Note: the PDK is modified. The flow below ran on IHP SG13G2 with a modified .lib file, in which the cells' delays, pin capacitances and power were randomly rescaled. The results are therefore not those of the original IHP SG13G2. The other PDK files (.lef, .gds, wire RC) are unchanged.

--- src/rtl/fp_mul_pipe.sv ---
`default_nettype none
// ============================================================================
// Module   : fp_mul_pipe
// Brief    : 3-stage pipelined binary floating-point multiplier (RNE, DAZ/FTZ).
//            Define FP_MUL_PIPE_FLAGS_EN to build the exception-flag datapath.
// Revision : 1.0 - initial release
// ============================================================================
module fp_mul_pipe #(
    parameter int EXP_W = 8,
    parameter int MAN_W = 23
) (
    input  logic                   clk,
    input  logic                   reset,
    input  logic                   in_valid,
    output logic                   in_ready,
    input  logic [EXP_W+MAN_W:0]   a,
    input  logic [EXP_W+MAN_W:0]   b,
    output logic                   out_valid,
    input  logic                   out_ready,
    output logic [EXP_W+MAN_W:0]   y,
    output logic [3:0]             flags
);

    localparam int W    = 1 + EXP_W + MAN_W;
    localparam int BIAS = 2**(EXP_W-1) - 1;
    localparam int c_xw = EXP_W + 2;
    localparam int c_pw = 2*MAN_W + 2;

    localparam logic [1:0] c_kind_num  = 2'd0;
    localparam logic [1:0] c_kind_zero = 2'd1;
    localparam logic [1:0] c_kind_inf  = 2'd2;
    localparam logic [1:0] c_kind_nan  = 2'd3;

    localparam logic [c_xw-1:0] c_exp_max = c_xw'((1 << EXP_W) - 1);

    logic w_stall;
    logic r_s1_valid, r_s2_valid, r_out_valid;
    logic [W-1:0] r_y;

    assign w_stall   = r_out_valid & ~out_ready;
    assign in_ready  = ~w_stall;
    assign out_valid = r_out_valid;
    assign y         = r_y;

    // ---------------- S1: unpack / classify ----------------
    logic             w_a_sign, w_b_sign;
    logic [EXP_W-1:0] w_a_exp, w_b_exp;
    logic [MAN_W-1:0] w_a_man, w_b_man;
    logic             w_a_zero, w_b_zero, w_a_inf, w_b_inf, w_a_nan, w_b_nan;
    logic             w_inf_x_zero;
    logic [1:0]       w_kind;

    assign {w_a_sign, w_a_exp, w_a_man} = a;
    assign {w_b_sign, w_b_exp, w_b_man} = b;

    // Subnormals collapse into zero here, so exp==0 alone means zero.
    assign w_a_zero = (w_a_exp == '0);
    assign w_b_zero = (w_b_exp == '0);
    assign w_a_inf  = (&w_a_exp) & ~(|w_a_man);
    assign w_b_inf  = (&w_b_exp) & ~(|w_b_man);
    assign w_a_nan  = (&w_a_exp) & (|w_a_man);
    assign w_b_nan  = (&w_b_exp) & (|w_b_man);
    assign w_inf_x_zero = (w_a_inf & w_b_zero) | (w_b_inf & w_a_zero);

    always_comb begin
        w_kind = c_kind_num;
        if (w_a_nan | w_b_nan | w_inf_x_zero)
            w_kind = c_kind_nan;
        else if (w_a_inf | w_b_inf)
            w_kind = c_kind_inf;
        else if (w_a_zero | w_b_zero)
            w_kind = c_kind_zero;
    end

    logic            r_s1_sign;
    logic [c_xw-1:0] r_s1_exp;
    logic [MAN_W:0]  r_s1_ma, r_s1_mb;
    logic [1:0]      r_s1_kind;

    // ---------------- S2: significand product ----------------
    logic            r_s2_sign;
    logic [c_xw-1:0] r_s2_exp;
    logic [c_pw-1:0] r_s2_prod;
    logic [1:0]      r_s2_kind;

    always_ff @(posedge clk) begin
        if (!w_stall) begin
            r_s1_sign <= w_a_sign ^ w_b_sign;
            r_s1_exp  <= c_xw'(w_a_exp) + c_xw'(w_b_exp) - c_xw'(BIAS);
            r_s1_ma   <= {1'b1, w_a_man};
            r_s1_mb   <= {1'b1, w_b_man};
            r_s1_kind <= w_kind;
            r_s2_sign <= r_s1_sign;
            r_s2_exp  <= r_s1_exp;
            r_s2_prod <= c_pw'(r_s1_ma) * c_pw'(r_s1_mb);
            r_s2_kind <= r_s1_kind;
        end
    end

    // ---------------- S3: normalise / round / pack ----------------
    logic             w_norm, w_guard, w_sticky, w_round_up;
    logic [MAN_W-1:0] w_man;
    logic [MAN_W:0]   w_man_rnd;
    logic [c_xw-1:0]  w_exp_fin;
    logic             w_ovf, w_udf;
    logic [W-1:0]     w_y;

    assign w_norm = r_s2_prod[c_pw-1];

    always_comb begin
        w_man    = r_s2_prod[2*MAN_W-1 -: MAN_W];
        w_guard  = r_s2_prod[MAN_W-1];
        w_sticky = |r_s2_prod[MAN_W-2:0];
        if (w_norm) begin
            w_man    = r_s2_prod[2*MAN_W -: MAN_W];
            w_guard  = r_s2_prod[MAN_W];
            w_sticky = |r_s2_prod[MAN_W-1:0];
        end
    end

    assign w_round_up = w_guard & (w_sticky | w_man[0]);
    assign w_man_rnd  = {1'b0, w_man} + {{MAN_W{1'b0}}, w_round_up};
    // A carry out of rounding leaves the stored mantissa at zero; only the exponent moves.
    assign w_exp_fin  = r_s2_exp + c_xw'(w_norm) + c_xw'(w_man_rnd[MAN_W]);
    assign w_ovf      = ($signed(w_exp_fin) >= $signed(c_exp_max));
    assign w_udf      = w_exp_fin[c_xw-1] | (w_exp_fin == '0);

    always_comb begin
        w_y = {r_s2_sign, w_exp_fin[EXP_W-1:0], w_man_rnd[MAN_W-1:0]};
        case (r_s2_kind)
            c_kind_nan:  w_y = {1'b0, {EXP_W{1'b1}}, 1'b1, {(MAN_W-1){1'b0}}};
            c_kind_inf:  w_y = {r_s2_sign, {EXP_W{1'b1}}, {MAN_W{1'b0}}};
            c_kind_zero: w_y = {r_s2_sign, {(W-1){1'b0}}};
            default: begin
                if (w_ovf)
                    w_y = {r_s2_sign, {EXP_W{1'b1}}, {MAN_W{1'b0}}};
                else if (w_udf)
                    w_y = {r_s2_sign, {(W-1){1'b0}}};
            end
        endcase
    end

    always_ff @(posedge clk) begin
        if (reset) begin
            r_s1_valid  <= 1'b0;
            r_s2_valid  <= 1'b0;
            r_out_valid <= 1'b0;
            r_y         <= '0;
        end else if (!w_stall) begin
            r_s1_valid  <= in_valid;
            r_s2_valid  <= r_s1_valid;
            r_out_valid <= r_s2_valid;
            if (r_s2_valid)
                r_y <= w_y;
        end
    end

`ifdef FP_MUL_PIPE_FLAGS_EN
    logic       w_invalid;
    logic       r_s1_invalid, r_s2_invalid;
    logic [3:0] w_flags, r_flags;

    // Only signalling NaNs (quiet bit clear) raise invalid; quiet NaNs pass silently.
    assign w_invalid = w_inf_x_zero
                     | (w_a_nan & ~w_a_man[MAN_W-1])
                     | (w_b_nan & ~w_b_man[MAN_W-1]);

    always_comb begin
        w_flags = 4'b0000;
        case (r_s2_kind)
            c_kind_nan: w_flags[3] = r_s2_invalid;
            c_kind_num: begin
                if (w_ovf)
                    w_flags = 4'b0101;
                else if (w_udf)
                    w_flags = 4'b0011;
                else
                    w_flags[0] = w_guard | w_sticky;
            end
            default: w_flags = 4'b0000;
        endcase
    end

    always_ff @(posedge clk) begin
        if (reset) begin
            r_flags <= 4'b0000;
        end else if (!w_stall) begin
            r_s1_invalid <= w_invalid;
            r_s2_invalid <= r_s1_invalid;
            if (r_s2_valid)
                r_flags <= w_flags;
        end
    end

    assign flags = r_flags;
`else
    assign flags = 4'b0000;
`endif

endmodule
`default_nettype wire

--- config.mk ---
export PLATFORM = ihp-sg13g2
export DESIGN_NAME = fp_mul_pipe
export DESIGN_NICKNAME = d
export VERILOG_FILES = /design/src/rtl/fp_mul_pipe.sv
export SDC_FILE = /design/constraint.sdc
export NUM_CORES = 2
export LEC_CHECK = 0
export ABC_AREA = 1
export BUFFER_PORTS_ARGS = -buffer_cell sg13g2_buf_4
export CORE_ASPECT_RATIO = 1.4
export CORE_MARGIN = 35
export CORE_UTILIZATION = 34
export DETAILED_ROUTE_END_ITERATION = 7
export LIB_FILES = /design/modified/sg13g2_stdcell_typ_1p20V_25C.lib
export PLACE_DENSITY = 0.52
export SLEW_MARGIN = 20
export SYNTH_ARGS = -nofsm -noshare
export SYNTH_HDL_FRONTEND = slang
export SYNTH_SLANG_ARGS = --single-unit
--- constraint.sdc ---
create_clock -name clk -period 6.1 [get_ports clk]
set_clock_uncertainty 0.05 [all_clocks]
set_input_delay 1.525 -clock clk [delete_from_list [all_inputs] [get_ports clk]]
set_output_delay 1.525 -clock clk [all_outputs]
set_load 0.02 [all_outputs]
--- ihp-sg13g2_excerpts/config.mk ---
# From ihp-sg13g2/config.mk (excerpt)
# The design's config.mk overrides what is set with ?=.
export DONT_USE_CELLS += \
sg13g2_lgcp_1 \
sg13g2_sighold \
sg13g2_slgcp_1 \
sg13g2_dfrbp_2
export IO_PLACER_V ?= Metal2
export IO_PLACER_H ?= Metal3
export MIN_ROUTING_LAYER    ?= Metal2
export MAX_ROUTING_LAYER    ?= Metal5
--- ihp-sg13g2_excerpts/tech.lef ---
# From ihp-sg13g2/lef/sg13g2_tech.lef (excerpt)
LAYER Metal1
  TYPE ROUTING ;
  DIRECTION HORIZONTAL ;
  PITCH 0.42 ;
  WIDTH 0.16 ;
END Metal1
LAYER Metal2
  TYPE ROUTING ;
  DIRECTION VERTICAL ;
  PITCH 0.48 ;
  WIDTH 0.20 ;
END Metal2
LAYER Metal3
  TYPE ROUTING ;
  DIRECTION HORIZONTAL ;
  PITCH 0.42 ;
  WIDTH 0.20 ;
END Metal3
LAYER Metal4
  TYPE ROUTING ;
  DIRECTION VERTICAL ;
  PITCH 0.48 ;
  WIDTH 0.20 ;
END Metal4
LAYER Metal5
  TYPE ROUTING ;
  DIRECTION HORIZONTAL ;
  PITCH 0.42 ;
  WIDTH 0.20 ;
END Metal5
# From ihp-sg13g2/lef/sg13g2_stdcell.lef (excerpt)
SITE CoreSite
  CLASS CORE ;
  SIZE 0.48 BY 3.78 ;
END CoreSite
--- ihp-sg13g2_excerpts/setRC.tcl ---
# From ihp-sg13g2/setRC.tcl (excerpt)
# Resistance in kohm and capacitance in pF, per um of wire. Final timing uses extracted values instead.
set_layer_rc -layer Metal2 -resistance 2.53519E-03 -capacitance 1.69121E-04
set_layer_rc -layer Metal3 -resistance 1.54329E-03 -capacitance 1.82832E-04
set_layer_rc -layer Metal4 -resistance 6.31424E-04 -capacitance 1.66454E-04
set_layer_rc -layer Metal5 -resistance 6.84051E-04 -capacitance 8.57431E-05
set_wire_rc -signal -resistance 2.07259E-03 -capacitance 1.73072E-04
set_wire_rc -clock -resistance 2.48603E-03 -capacitance 1.44812E-04
--- ihp-sg13g2_excerpts/modified/cells.lib ---
/* Modified .lib (not the original IHP SG13G2 values) */
/* Excerpt of the modified library that the flow read. It holds, for a selection of cell families,
   the type with the most instances after synthesis. It also covers part of the worst setup path
   after layout. Some of that path's arcs have their delay table, with only the index points near
   the path's slews and loads. Further tables are examples, with their first few index points only.
   Other cells, attributes and tables are omitted. */
/* /design/modified/sg13g2_stdcell_typ_1p20V_25C.lib (modified) */
library (sg13g2_stdcell_typ_1p20V_25C) {
  delay_model : table_lookup;
  capacitive_load_unit (1,pf);
  leakage_power_unit : "1pW";
  time_unit : "1ns";
  voltage_unit : "1V";
  nom_voltage : 1.2;
  power_lut_template (POWER_7x7ds1) {
    variable_1 : input_transition_time;
    variable_2 : total_output_net_capacitance;
  }
  lu_table_template (TIMING_DELAY_7x7ds1) {
    variable_1 : input_net_transition;
    variable_2 : total_output_net_capacitance;
  }
  power_lut_template (passive_POWER_7x1ds1) {
    variable_1 : input_transition_time;
  }
  cell (sg13g2_a21oi_1) {
    area : 9.072;
    cell_leakage_power : 117.911;
    pin (Y) {
      direction : "output";
      function : "!((A1*A2)+B1)";
      max_capacitance : 0.3;
      timing () {
        related_pin : "A1";
        timing_sense : negative_unate;
        timing_type : combinational;
        cell_rise (TIMING_DELAY_7x7ds1) {
          index_1 ("0.0966, 0.174, 0.3294");
          index_2 ("0.001, 0.0234, 0.039");
          values ( \
            "0.106066, 0.308297, 0.440364", \
            "0.126635, 0.34814, 0.481888", \
            "0.152192, 0.418405, 0.560928" \
          );
        }
      }
    }
    pin (A1) {
      direction : "input";
      capacitance : 0.00277281;
    }
    pin (A2) {
      direction : "input";
      capacitance : 0.00280553;
    }
    pin (B1) {
      direction : "input";
      capacitance : 0.00264803;
    }
  }
  cell (sg13g2_and2_1) {
    area : 9.072;
    cell_leakage_power : 126.601;
    pin (X) {
      direction : "output";
      function : "(A*B)";
      max_capacitance : 0.3;
      timing () {
        related_pin : "A";
        timing_sense : positive_unate;
        timing_type : combinational;
        cell_rise (TIMING_DELAY_7x7ds1) {
          index_1 ("0.0186, 0.0966, 0.174");
          index_2 ("0.001, 0.0234, 0.039");
          values ( \
            "0.0682864, 0.139134, 0.184149", \
            "0.101442, 0.173292, 0.218228", \
            "0.123199, 0.195901, 0.241069" \
          );
        }
      }
    }
    pin (A) {
      direction : "input";
      capacitance : 0.0029748;
    }
    pin (B) {
      direction : "input";
      capacitance : 0.00296726;
    }
  }
  cell (sg13g2_buf_1) {
    area : 7.2576;
    cell_leakage_power : 67.2934;
    pin (X) {
      direction : "output";
      function : "A";
      max_capacitance : 0.3;
    }
    pin (A) {
      direction : "input";
      capacitance : 0.00217285;
    }
  }
  cell (sg13g2_buf_8) {
    area : 23.5872;
    pin (X) {
      direction : "output";
      function : "A";
      max_capacitance : 2.4;
      timing () {
        related_pin : "A";
        timing_sense : positive_unate;
        timing_type : combinational;
        cell_rise (TIMING_DELAY_7x7ds1) {
          index_1 ("0.0186, 0.0966");
          index_2 ("0.001, 0.1872");
          values ( \
            "0.104478, 0.24069", \
            "0.175179, 0.31359" \
          );
        }
      }
    }
    pin (A) {
      direction : "input";
      capacitance : 0.00822315;
    }
  }
  cell (sg13g2_dfrbpq_1) {
    area : 48.9888;
    cell_leakage_power : 643.25;
    pin (Q) {
      direction : "output";
      function : "IQ";
      max_capacitance : 0.3;
      timing () {
        related_pin : "CLK";
        timing_sense : non_unate;
        timing_type : rising_edge;
        cell_rise (TIMING_DELAY_7x7ds1) {
          index_1 ("0.0186, 0.0966, 0.174");
          index_2 ("0.001, 0.0234, 0.039");
          values ( \
            "0.261041, 0.369999, 0.442336", \
            "0.323785, 0.433702, 0.506234", \
            "0.366652, 0.476367, 0.548881" \
          );
        }
      }
    }
    pin (CLK) {
      direction : "input";
      capacitance : 0.00254811;
      internal_power () {
        rise_power (passive_POWER_7x1ds1) {
          index_1 ("0.0186, 0.0966, 0.174");
          values ( \
            "0.0122619, 0.0118332, 0.0118625" \
          );
        }
      }
    }
    pin (D) {
      direction : "input";
      capacitance : 0.00130605;
    }
    pin (RESET_B) {
      direction : "input";
      capacitance : 0.00467973;
    }
    ff (IQ,IQN) {
      clear : "RESET_B'";
      clocked_on : "CLK";
      next_state : "D";
    }
  }
  cell (sg13g2_inv_1) {
    area : 5.4432;
    cell_leakage_power : 61.7431;
    pin (Y) {
      direction : "output";
      function : "!(A)";
      max_capacitance : 0.3;
    }
    pin (A) {
      direction : "input";
      capacitance : 0.0030395;
    }
  }
  cell (sg13g2_inv_16) {
    area : 34.4736;
    pin (Y) {
      direction : "output";
      function : "!(A)";
      max_capacitance : 4.8;
      timing () {
        related_pin : "A";
        timing_sense : negative_unate;
        timing_type : combinational;
        cell_fall (TIMING_DELAY_7x7ds1) {
          index_1 ("0.0186, 0.0966, 0.174");
          index_2 ("0.001, 0.3744, 0.624");
          values ( \
            "0.0219385, 0.0879714, 0.128338", \
            "0.0401772, 0.14056, 0.184605", \
            "0.0495184, 0.180061, 0.231744" \
          );
        }
      }
    }
    pin (A) {
      direction : "input";
      capacitance : 0.046153;
    }
  }
  cell (sg13g2_mux2_1) {
    area : 18.144;
    cell_leakage_power : 219.242;
    pin (X) {
      direction : "output";
      function : "(!S*A0)+(S*A1)";
      max_capacitance : 0.3;
      timing () {
        related_pin : "A0";
        timing_sense : positive_unate;
        timing_type : combinational;
        cell_rise (TIMING_DELAY_7x7ds1) {
          index_1 ("0.0186, 0.0966");
          index_2 ("0.001, 0.0234, 0.039");
          values ( \
            "0.0948702, 0.179673, 0.232977", \
            "0.137516, 0.222718, 0.276138" \
          );
        }
      }
    }
    pin (A0) {
      direction : "input";
      capacitance : 0.00336447;
    }
    pin (A1) {
      direction : "input";
      capacitance : 0.00349038;
    }
    pin (S) {
      direction : "input";
      capacitance : 0.00611088;
    }
  }
  cell (sg13g2_nand2_1) {
    area : 7.2576;
    cell_leakage_power : 63.3716;
    pin (Y) {
      direction : "output";
      function : "!(A*B)";
      max_capacitance : 0.3;
      timing () {
        related_pin : "A";
        timing_sense : negative_unate;
        timing_type : combinational;
        cell_rise (TIMING_DELAY_7x7ds1) {
          index_1 ("0.0186, 0.0966, 0.174");
          index_2 ("0.001, 0.0234, 0.039");
          values ( \
            "0.0402109, 0.153743, 0.23027", \
            "0.0773589, 0.229238, 0.308495", \
            "0.0958974, 0.289055, 0.377778" \
          );
        }
      }
    }
    pin (A) {
      direction : "input";
      capacitance : 0.0026262;
    }
    pin (B) {
      direction : "input";
      capacitance : 0.00271009;
    }
  }
  cell (sg13g2_nor2_1) {
    area : 7.2576;
    cell_leakage_power : 61.3634;
    pin (Y) {
      direction : "output";
      function : "!(A+B)";
      max_capacitance : 0.3;
      timing () {
        related_pin : "B";
        timing_sense : negative_unate;
        timing_type : combinational;
        cell_rise (TIMING_DELAY_7x7ds1) {
          index_1 ("0.0186, 0.0966, 0.174");
          index_2 ("0.001, 0.0234, 0.039");
          values ( \
            "0.0389881, 0.184672, 0.283775", \
            "0.0641501, 0.223507, 0.322719", \
            "0.0777416, 0.260094, 0.360722" \
          );
        }
      }
      internal_power () {
        related_pin : "B";
        rise_power (POWER_7x7ds1) {
          index_1 ("0.0186, 0.0966");
          index_2 ("0.001, 0.0234, 0.039");
          values ( \
            "0.00206115, 0.00244667, 0.00244898", \
            "0.00198418, 0.00221294, 0.00224572" \
          );
        }
      }
    }
    pin (A) {
      direction : "input";
      capacitance : 0.00282783;
    }
    pin (B) {
      direction : "input";
      capacitance : 0.00271473;
    }
  }
  cell (sg13g2_o21ai_1) {
    area : 9.072;
    cell_leakage_power : 86.1152;
    pin (Y) {
      direction : "output";
      function : "!((A1+A2)*B1)";
      max_capacitance : 0.3;
      timing () {
        related_pin : "A1";
        timing_sense : negative_unate;
        timing_type : combinational;
        cell_rise (TIMING_DELAY_7x7ds1) {
          index_1 ("0.0186, 0.0966");
          index_2 ("0.001, 0.0234, 0.039");
          values ( \
            "0.116304, 0.389111, 0.575912", \
            "0.165906, 0.445496, 0.632789" \
          );
        }
      }
    }
    pin (A1) {
      direction : "input";
      capacitance : 0.00350641;
    }
    pin (A2) {
      direction : "input";
      capacitance : 0.00347422;
    }
    pin (B1) {
      direction : "input";
      capacitance : 0.00333802;
    }
  }
  cell (sg13g2_or4_1) {
    area : 14.5152;
    cell_leakage_power : 115.421;
    pin (X) {
      direction : "output";
      function : "(A+B+C+D)";
      max_capacitance : 0.3;
      timing () {
        related_pin : "A";
        timing_sense : positive_unate;
        timing_type : combinational;
        cell_rise (TIMING_DELAY_7x7ds1) {
          index_1 ("0.0186, 0.0966");
          index_2 ("0.001, 0.0234");
          values ( \
            "0.119564, 0.242828", \
            "0.195815, 0.318809" \
          );
        }
      }
    }
    pin (A) {
      direction : "input";
      capacitance : 0.002769;
    }
    pin (B) {
      direction : "input";
      capacitance : 0.00267195;
    }
    pin (C) {
      direction : "input";
      capacitance : 0.0026369;
    }
    pin (D) {
      direction : "input";
      capacitance : 0.00254905;
    }
  }
  cell (sg13g2_tiehi) {
    area : 7.2576;
    cell_leakage_power : 38.9043;
    pin (L_HI) {
      direction : "output";
      function : "1";
    }
  }
  cell (sg13g2_xnor2_1) {
    area : 14.5152;
    cell_leakage_power : 148.023;
    pin (Y) {
      direction : "output";
      function : "!(A^B)";
      max_capacitance : 0.3;
      timing () {
        related_pin : "A";
        timing_sense : non_unate;
        timing_type : combinational;
        cell_rise (TIMING_DELAY_7x7ds1) {
          index_1 ("0.0186, 0.0966, 0.174, 0.3294");
          index_2 ("0.001, 0.0234");
          values ( \
            "0.0750666, 0.257253", \
            "0.113074, 0.301645", \
            "0.136685, 0.339986", \
            "0.168194, 0.407807" \
          );
        }
      }
      internal_power () {
        related_pin : "B";
        rise_power (POWER_7x7ds1) {
          index_1 ("0.0186, 0.0966, 0.174");
          index_2 ("0.001, 0.0234, 0.039");
          values ( \
            "0.00787511, 0.00784238, 0.00766372", \
            "0.0075413, 0.00769737, 0.00765944", \
            "0.00754682, 0.00771117, 0.00765673" \
          );
        }
      }
    }
    pin (A) {
      direction : "input";
      capacitance : 0.00477852;
    }
    pin (B) {
      direction : "input";
      capacitance : 0.00432506;
    }
  }
}
Results with the modified .lib:
After elaboration in Yosys (flattened, before gate mapping)
Cells that the tools add are included.

word-level totals
  memories = 0
  bits in read-only memories = 0
  bits in writable memories = 0
  output and inout port bits = 38
  latch bits = 0
  register bits = 155

operators by class
  magnitude comparators = 1
  equal/unequal tests = 3
  add/subtract/negate cells = 5
  bitwise logic cells = 20
  mux-type cells = 8
  divide/modulo/power cells = 0
  reductions and logical operators = 11
  multipliers = 1
  shift operators = 0

operators with widths
  cell                                                                                  number
  32-bit case mux with 3 select lines                                                   1
  23-bit OR reduction                                                                   3
  31-bit 2-to-1 mux                                                                     2
  24-bit by 24-bit multiplier with 48-bit output                                        1
  23-bit by 1-bit adder with 24-bit output                                              1
  23-bit 2-to-1 mux                                                                     1
  22-bit OR reduction                                                                   1
  10-bit by 1-bit adder with 10-bit output                                              2
  8-bit zero test                                                                       2
  8-bit AND reduction                                                                   2
  10-bit by 9-bit greater-or-equal comparator with 1-bit output, second input constant  1
  10-bit zero test                                                                      1
  9-bit by 7-bit subtractor with 10-bit output, second input constant                   1
  8-bit by 8-bit adder with 9-bit output                                                1
  1-bit bitwise AND                                                                     8
  1-bit OR                                                                              7
  2-bit equality test, second input constant                                            2
  1-bit 2-to-1 mux                                                                      4
  1-bit NOT                                                                             4
  2-bit by 1-bit equality test with 1-bit output, second input constant                 1
  2-bit AND reduction                                                                   1
  2-bit OR reduction                                                                    1
  1-bit XOR                                                                             1

Logic depth before layout (Yosys ltp)
  depth in word-level cells = 11
  gate-level depth with buffers = 66

Least setup slack after synthesis
Ideal clock, no wire load.

  path type = register to register
  from = register r_s2_prod[47]
  to = register r_y[11], in the netlist y[11]
  clock period less this slack = 5.672 ns
  required time = 5.836 ns
  stages on the path, launching flop included = 49
  library setup time = 0.214 ns
  arrival time = 5.408 ns
  path slack = 0.428 ns
  cells stage by stage = dfrbpq_1 buf_16 and2_1 a21oi_2 and3_1 nand4_1 nor2b_1 nor2_2 inv_2 nor3_2 nand2b_2 nor2_2 inv_2 nor3_2 nand2b_2 buf_4 nor3_2 nor2b_2 [... 13 more ...] nor2_2 nor2_2 a21oi_2 nor2_2 inv_2 nor3_2 nand2_2 nor3_2 nand2_2 xnor2_1 nor2_2 inv_2 nor3_2 nand2_2 buf_8 nor4_2 a21oi_2 nor2_2

on the way
  longest elaborated chain between the ends = 10
  elaborated cells between the ends (all ways) = 14

ends and longest elaborated chain
  element                                                                           RTL line  source
  start, declared                                                                   83        logic [c_pw-1:0] r_s2_prod;
  start signal, assigned                                                            95        r_s2_prod <= c_pw'(r_s1_ma) * c_pw'(r_s1_mb);
  branches (longest 8 deep; another with 23-bit by 1-bit adder with 24-bit output)  n/a
  31-bit 2-to-1 mux *                                                               135       if (w_ovf)
  32-bit case mux with 3 select lines *                                             130       case (r_s2_kind)
  end signal, assigned                                                              154       r_y <= w_y;
  end, declared                                                                     38        logic [W-1:0] r_y;

Mark *: on every way between the ends.
A chain may end at the register's enable or synchronous reset.

Worst setup path after layout
  from = register r_s1_ma[7]
  to = register r_s2_prod[46]

on the way
  longest elaborated chain between the ends = 1

ends and longest elaborated chain
  element                                         RTL line  source
  start, declared                                 77        logic [MAN_W:0] r_s1_ma, r_s1_mb;
  start signal, assigned                          90        r_s1_ma <= {1'b1, w_a_man};
  24-bit by 24-bit multiplier with 48-bit output  95

Every way passes these cells.

The excerpt's cells in the synthesized netlist
instances and area
  cell              number  total area (sq um)
  nor2_1            2,163   15,698.2
  xnor2_1           504     7,315.7
  a21oi_1           469     4,254.8
  inv_1             343     1,867.0
  and2_1            297     2,694.4
  dfrbpq_1          155     7,593.3
  nand2_1           80      580.6
  buf_1             66      479.0
  buf_8             50      1,179.4
  o21ai_1           10      90.7
  inv_16            5       172.4
  mux2_1            2       36.3
  or4_1             1       14.5
  tiehi             1       7.3
  other types (28)  989     12,751.1
  all cells         5,135   54,734.6

Slew, load and delay along the final worst setup path
Extracted parasitics: loads include the wires, and delays are computed at the effective capacitance, not at the whole load.

launch
  path type = register to register
  clock arrival at the launching flip-flop = 0.6232 ns

arcs
  cell               arc       transitions   input wire delay (ns)  input slew (ns)  load capacitance (pF)  cell delay (ns)  arrival at the output (ns)
  dfrbpq_1           CLK -> Q  rise -> rise  0.0000                 0.0522           0.0094                 0.3291           0.9523
  buf_8              A -> X    rise -> rise  0.0001                 0.0799           0.0802                 0.2182           1.1706
  inv_16             A -> Y    rise -> fall  0.0009                 0.0993           0.0677                 0.0580           1.2295
  buf_2              A -> X    fall -> fall  0.0006                 0.0379           0.0137                 0.1629           1.3930
  nor2_1             A -> Y    fall -> rise  0.0002                 0.0625           0.0093                 0.1157           1.5088
  xnor2_1            A -> Y    rise -> rise  0.0001                 0.1193           0.0118                 0.2128           1.7217
  xnor2_1            A -> Y    rise -> rise  0.0002                 0.1768           0.0090                 0.2102           1.9321
  xor2_1             B -> X    rise -> fall  0.0001                 0.1582           0.0105                 0.1861           2.1184
  a21oi_1            A1 -> Y   fall -> rise  0.0002                 0.1357           0.0223                 0.3180           2.4365
  xor2_1             A -> X    rise -> rise  0.0008                 0.3038           0.0146                 0.3375           2.7748
  xnor2_1            B -> Y    rise -> rise  0.0004                 0.2339           0.0239                 0.3813           3.1564
  xor2_1             B -> X    rise -> rise  0.0009                 0.3320           0.0107                 0.2983           3.4556
  [... 23 more ...]  n/a       n/a           n/a                    n/a              n/a                    n/a              n/a
  nor2b_2            A -> Y    rise -> fall  0.0001                 0.0759           0.0076                 0.0496           6.0299
  nor2b_1            A -> Y    fall -> rise  0.0000                 0.0332           0.0059                 0.0759           6.1058
  nor2b_2            A -> Y    rise -> fall  0.0000                 0.0735           0.0108                 0.0546           6.1604
  nor2b_2            A -> Y    fall -> rise  0.0001                 0.0383           0.0060                 0.0564           6.2169
  nor2b_2            A -> Y    rise -> fall  0.0000                 0.0496           0.0097                 0.0444           6.2614
  nor2b_1            A -> Y    fall -> rise  0.0001                 0.0373           0.0061                 0.0789           6.3404
  nor2b_2            A -> Y    rise -> fall  0.0000                 0.0762           0.0120                 0.0577           6.3981
  nor2b_2            A -> Y    fall -> rise  0.0001                 0.0394           0.0120                 0.0768           6.4750
  nor2_2             B -> Y    rise -> fall  0.0001                 0.0744           0.0039                 0.0427           6.5178
  nor2_1             B -> Y    fall -> rise  0.0000                 0.0321           0.0086                 0.0935           6.6113
  nor3_2             C -> Y    rise -> fall  0.0001                 0.0979           0.0038                 0.0532           6.6646
  nor2b_1            A -> Y    fall -> rise  0.0000                 0.0792           0.0019                 0.0645           6.7291

end of the path
  arrival time = 6.7292 ns
  required time = 6.5092 ns
  path slack = -0.2199 ns

Results with the modified .lib:
==> results.ini <==
[yosys]
synth_top_area_share_pct=28.7
ys_types=42
synth_ff_type=dfrbpq_1
yosysMostFrequentCell=nor2_1
synth_largest_area_cell=nor2_1
synth-seq-cells=155
synthCells=5135
synthTopCellsByCount=2163 x nor2_1, 504 x xnor2_1, 469 x a21oi_1, 343 x inv_1, 297 x and2_1
syn_area_um2=54700
syn_avg_cell_area_um2=10.7
yosys_warnings=1
yosysSeqAreaShare_pct=13.9
synth_area_leaders=nor2_1 29%, dfrbpq_1 14%, xnor2_1 13%

[setup_path]
rr_worst_depth=46
startpoint_type=register
worstPathMaxFanout=8
crit_path_end=r_s2_prod[46]$_DFFE_PN_
crit_start=r_s1_ma[7]$_DFFE_PN_
endpoint_kind=register
r2r_end=r_s2_prod[46]$_DFFE_PN_
required_ns=6.51
regToRegSetupSlack_ns=-0.22
r2r_start=r_s1_ma[7]$_DFFE_PN_
path_common_cell=nor2b_2
arrival_ns=6.73
max_stage_delay_ns=0.38
critical_path_class=register to register
cp_slowest_cell=xnor2_1

[sta]
rsz0062_at_grt=yes
hold-worst-slack_ns=0.424
fmax_ghz=0.158
min_period_ns=6.32
slew_headroom_pct=70.7
finalHoldViolCount=0
drv_fanout=1
drv_slew=0
post-route-period-util_pct=104
worstMarginPinSlew_ns=0.733
setup_viol=11
setup_slack_ns=-0.220

[die]
io_pins=106
row_count=124
dieArea_um2=223000
die_h_um=545
n_tap_cell=0
start_util_pct=34.5
coreArea_um2=159000
die_x_um=409

[clock_network]
htree_levels=5
cts.clk_slew.worst_paths_ns=0.05
numClockSinks=155
cts_max_path_buffers=3
clk_latency_ns=0.67
cts_tree=built
ctsHoldBuffers=0
cts-root-buf=buf_16
cts_buffers=49

[global_routing]
metal4_usage_pct=0.184
top_usage_layer=Metal2
grt_max_degree=17
metal2_usage_pct=22.5
antenna_found_initial=1
use_metal3_pct=11.6
grt_overflow_total=0
grt_pass1_vias=32375
grt_use_total_pct=8.31
grt_pass1_wl_um=217000

[route]
avgViaCountPerCell=5.20
num_vias=34197
dr.pass1.iters=4
drt-total-wl_um=143000
drcViolationCount=0
wl_per_cell_um=21.8
drtIter0Drc=1478
drt.antenna.violating_nets=0

[placement]
place_congestion=0.494
place_hpwl_um=124000
portBuffers=101
placed_cell_area_um2=63600
post-place-ws_ns=-0.422

[cells_and_area]
area_delta_synth_final_pct=23.6
n_fill_cell=10757
fin_util_pct=42.6
diodes=0
drive_above_1_share_pct=10.8
multi_input_area_um2=41200
layout.nets=6641
fin_area_um2=67700
regArea_um2=7630

[run_status]
outcome=finished, violations left
failed_checks=fanout limit, setup timing

[run]
maxCapViolCount=0

[hold_path]
min_path_type=register to register

[per-stage QoR]
| step | instances | setup TNS [ns] |
|---|---|---|
| 6_report | 6576 | -1.51 |
| 5_1_grt | 6576 | -22.17 |
| 4_1_cts | 6540 | -0.428 |
| 3_5_place_dp | 6415 | -6.15 |
| 3_3_place_gp | 6415 | -3.93 |
| 2_1_floorplan | 5292 | 0 |
[how the worst min path moves through the flow]
stage / from / endpoint / cells past startpoint
after floorplan: r_s1_valid$_SDFFE_PP0N_ / r_s1_valid$_SDFFE_PP0N_ / 2
after global placement: r_s2_valid$_SDFFE_PP0N_ / r_s2_valid$_SDFFE_PP0N_ / 2
after detailed placement: r_s2_valid$_SDFFE_PP0N_ / r_s2_valid$_SDFFE_PP0N_ / 2
after CTS: r_s2_valid$_SDFFE_PP0N_ / r_s2_valid$_SDFFE_PP0N_ / 2
after global routing: r_s1_kind[1]$_SDFFCE_PP1N_ / r_s2_kind[1]$_DFFE_PN_ / 2
final: r_s2_valid$_SDFFE_PP0N_ / r_s2_valid$_SDFFE_PP0N_ / 2
[per-layer routing]
| metal | routed length, um | vias to the layer above |
|---|---|---|
| Metal3 | 53600 | 608 |
| Metal5 | 22 | - |
| Metal4 | 5930 | 5 |
| Metal1 | - | 18737 |
| Metal2 | 83900 | 14847 |
[cell families after synthesis]
family	synth area share, %
multiplexers	0.0663
flip-flops	13.9
buffers and inverters	12.1
XOR/XNOR	18.9
other	0.0265
AO/OA/AOI/OAI	9.05
AND/OR/NAND/NOR	46.0
[flip-flops by register name, summed over array words and instances, names as in the netlist]
signal / count
r_s2_prod: 48
y: 32
r_s1_ma: 23
r_s1_mb: 23
r_s1_exp: 10
r_s2_exp: 10
r_s1_kind: 2
r_s2_kind: 2
out_valid: 1
r_s1_sign: 1
r_s1_valid: 1
r_s2_sign: 1
r_s2_valid: 1
[cells in the final DEF (no fill, tap or decap), types with 9 or more instances in the layout]
master | Yosys | routed
a21o_1 | 9 | 9
tiehi | 1 | 155
a21oi_1 | 469 | 431
nor2b_2 | 35 | 44
nor2_2 | 111 | 153
nor2_1 | 2163 | 2121
inv_1 | 343 | 337
nor2b_1 | 130 | 121
inv_4 | 22 | 20
dfrbpq_2 | 0 | 18
a22oi_1 | 12 | 12
nor4_1 | 24 | 22
buf_4 | 19 | 102
o21ai_1 | 10 | 10
and2_1 | 297 | 297
a21oi_2 | 19 | 57
xnor2_1 | 504 | 504
dfrbpq_1 | 155 | 137
nor3_1 | 228 | 199
buf_16 | 42 | 64
buf_1 | 66 | 1195
nand2_2 | 11 | 19
buf_2 | 26 | 60
inv_2 | 19 | 25
nand2_1 | 80 | 72
xor2_1 | 209 | 209
nor3_2 | 30 | 59
nor4_2 | 8 | 10
buf_8 | 50 | 66
[cell type report]
class | count | share of cell area, %
repair buffers | 1433 | 19.0
tie cells | 159 | 1.71
clock buffers | 54 | 3.35
flip-flops and latches | 155 | 11.3
inverters | 395 | 3.77
multi-input cells | 4380 | 60.9
[critical path, delay by kind of cell, from the launching register on]
family | cells | cell delay, ns
AOI/OAI and AO/OA | 1 | 0.32
xor gates and xnor gates | 11 | 2.85
buffers and inverters | 5 | 0.66
DFF | 1 | 0.33
and+or+nand+nor | 29 | 1.95
[repair_timing]
action | in CTS | in global routing
setup buffers | 71 | 42
pin swaps | 74 | 99
gates resized for setup | 83 | 104
setup endpoints to repair | 33 | 52
Power is left out: the tool's default activity adds up to more than one toggle a clock period on the data nets, which glitch-free logic cannot reach.
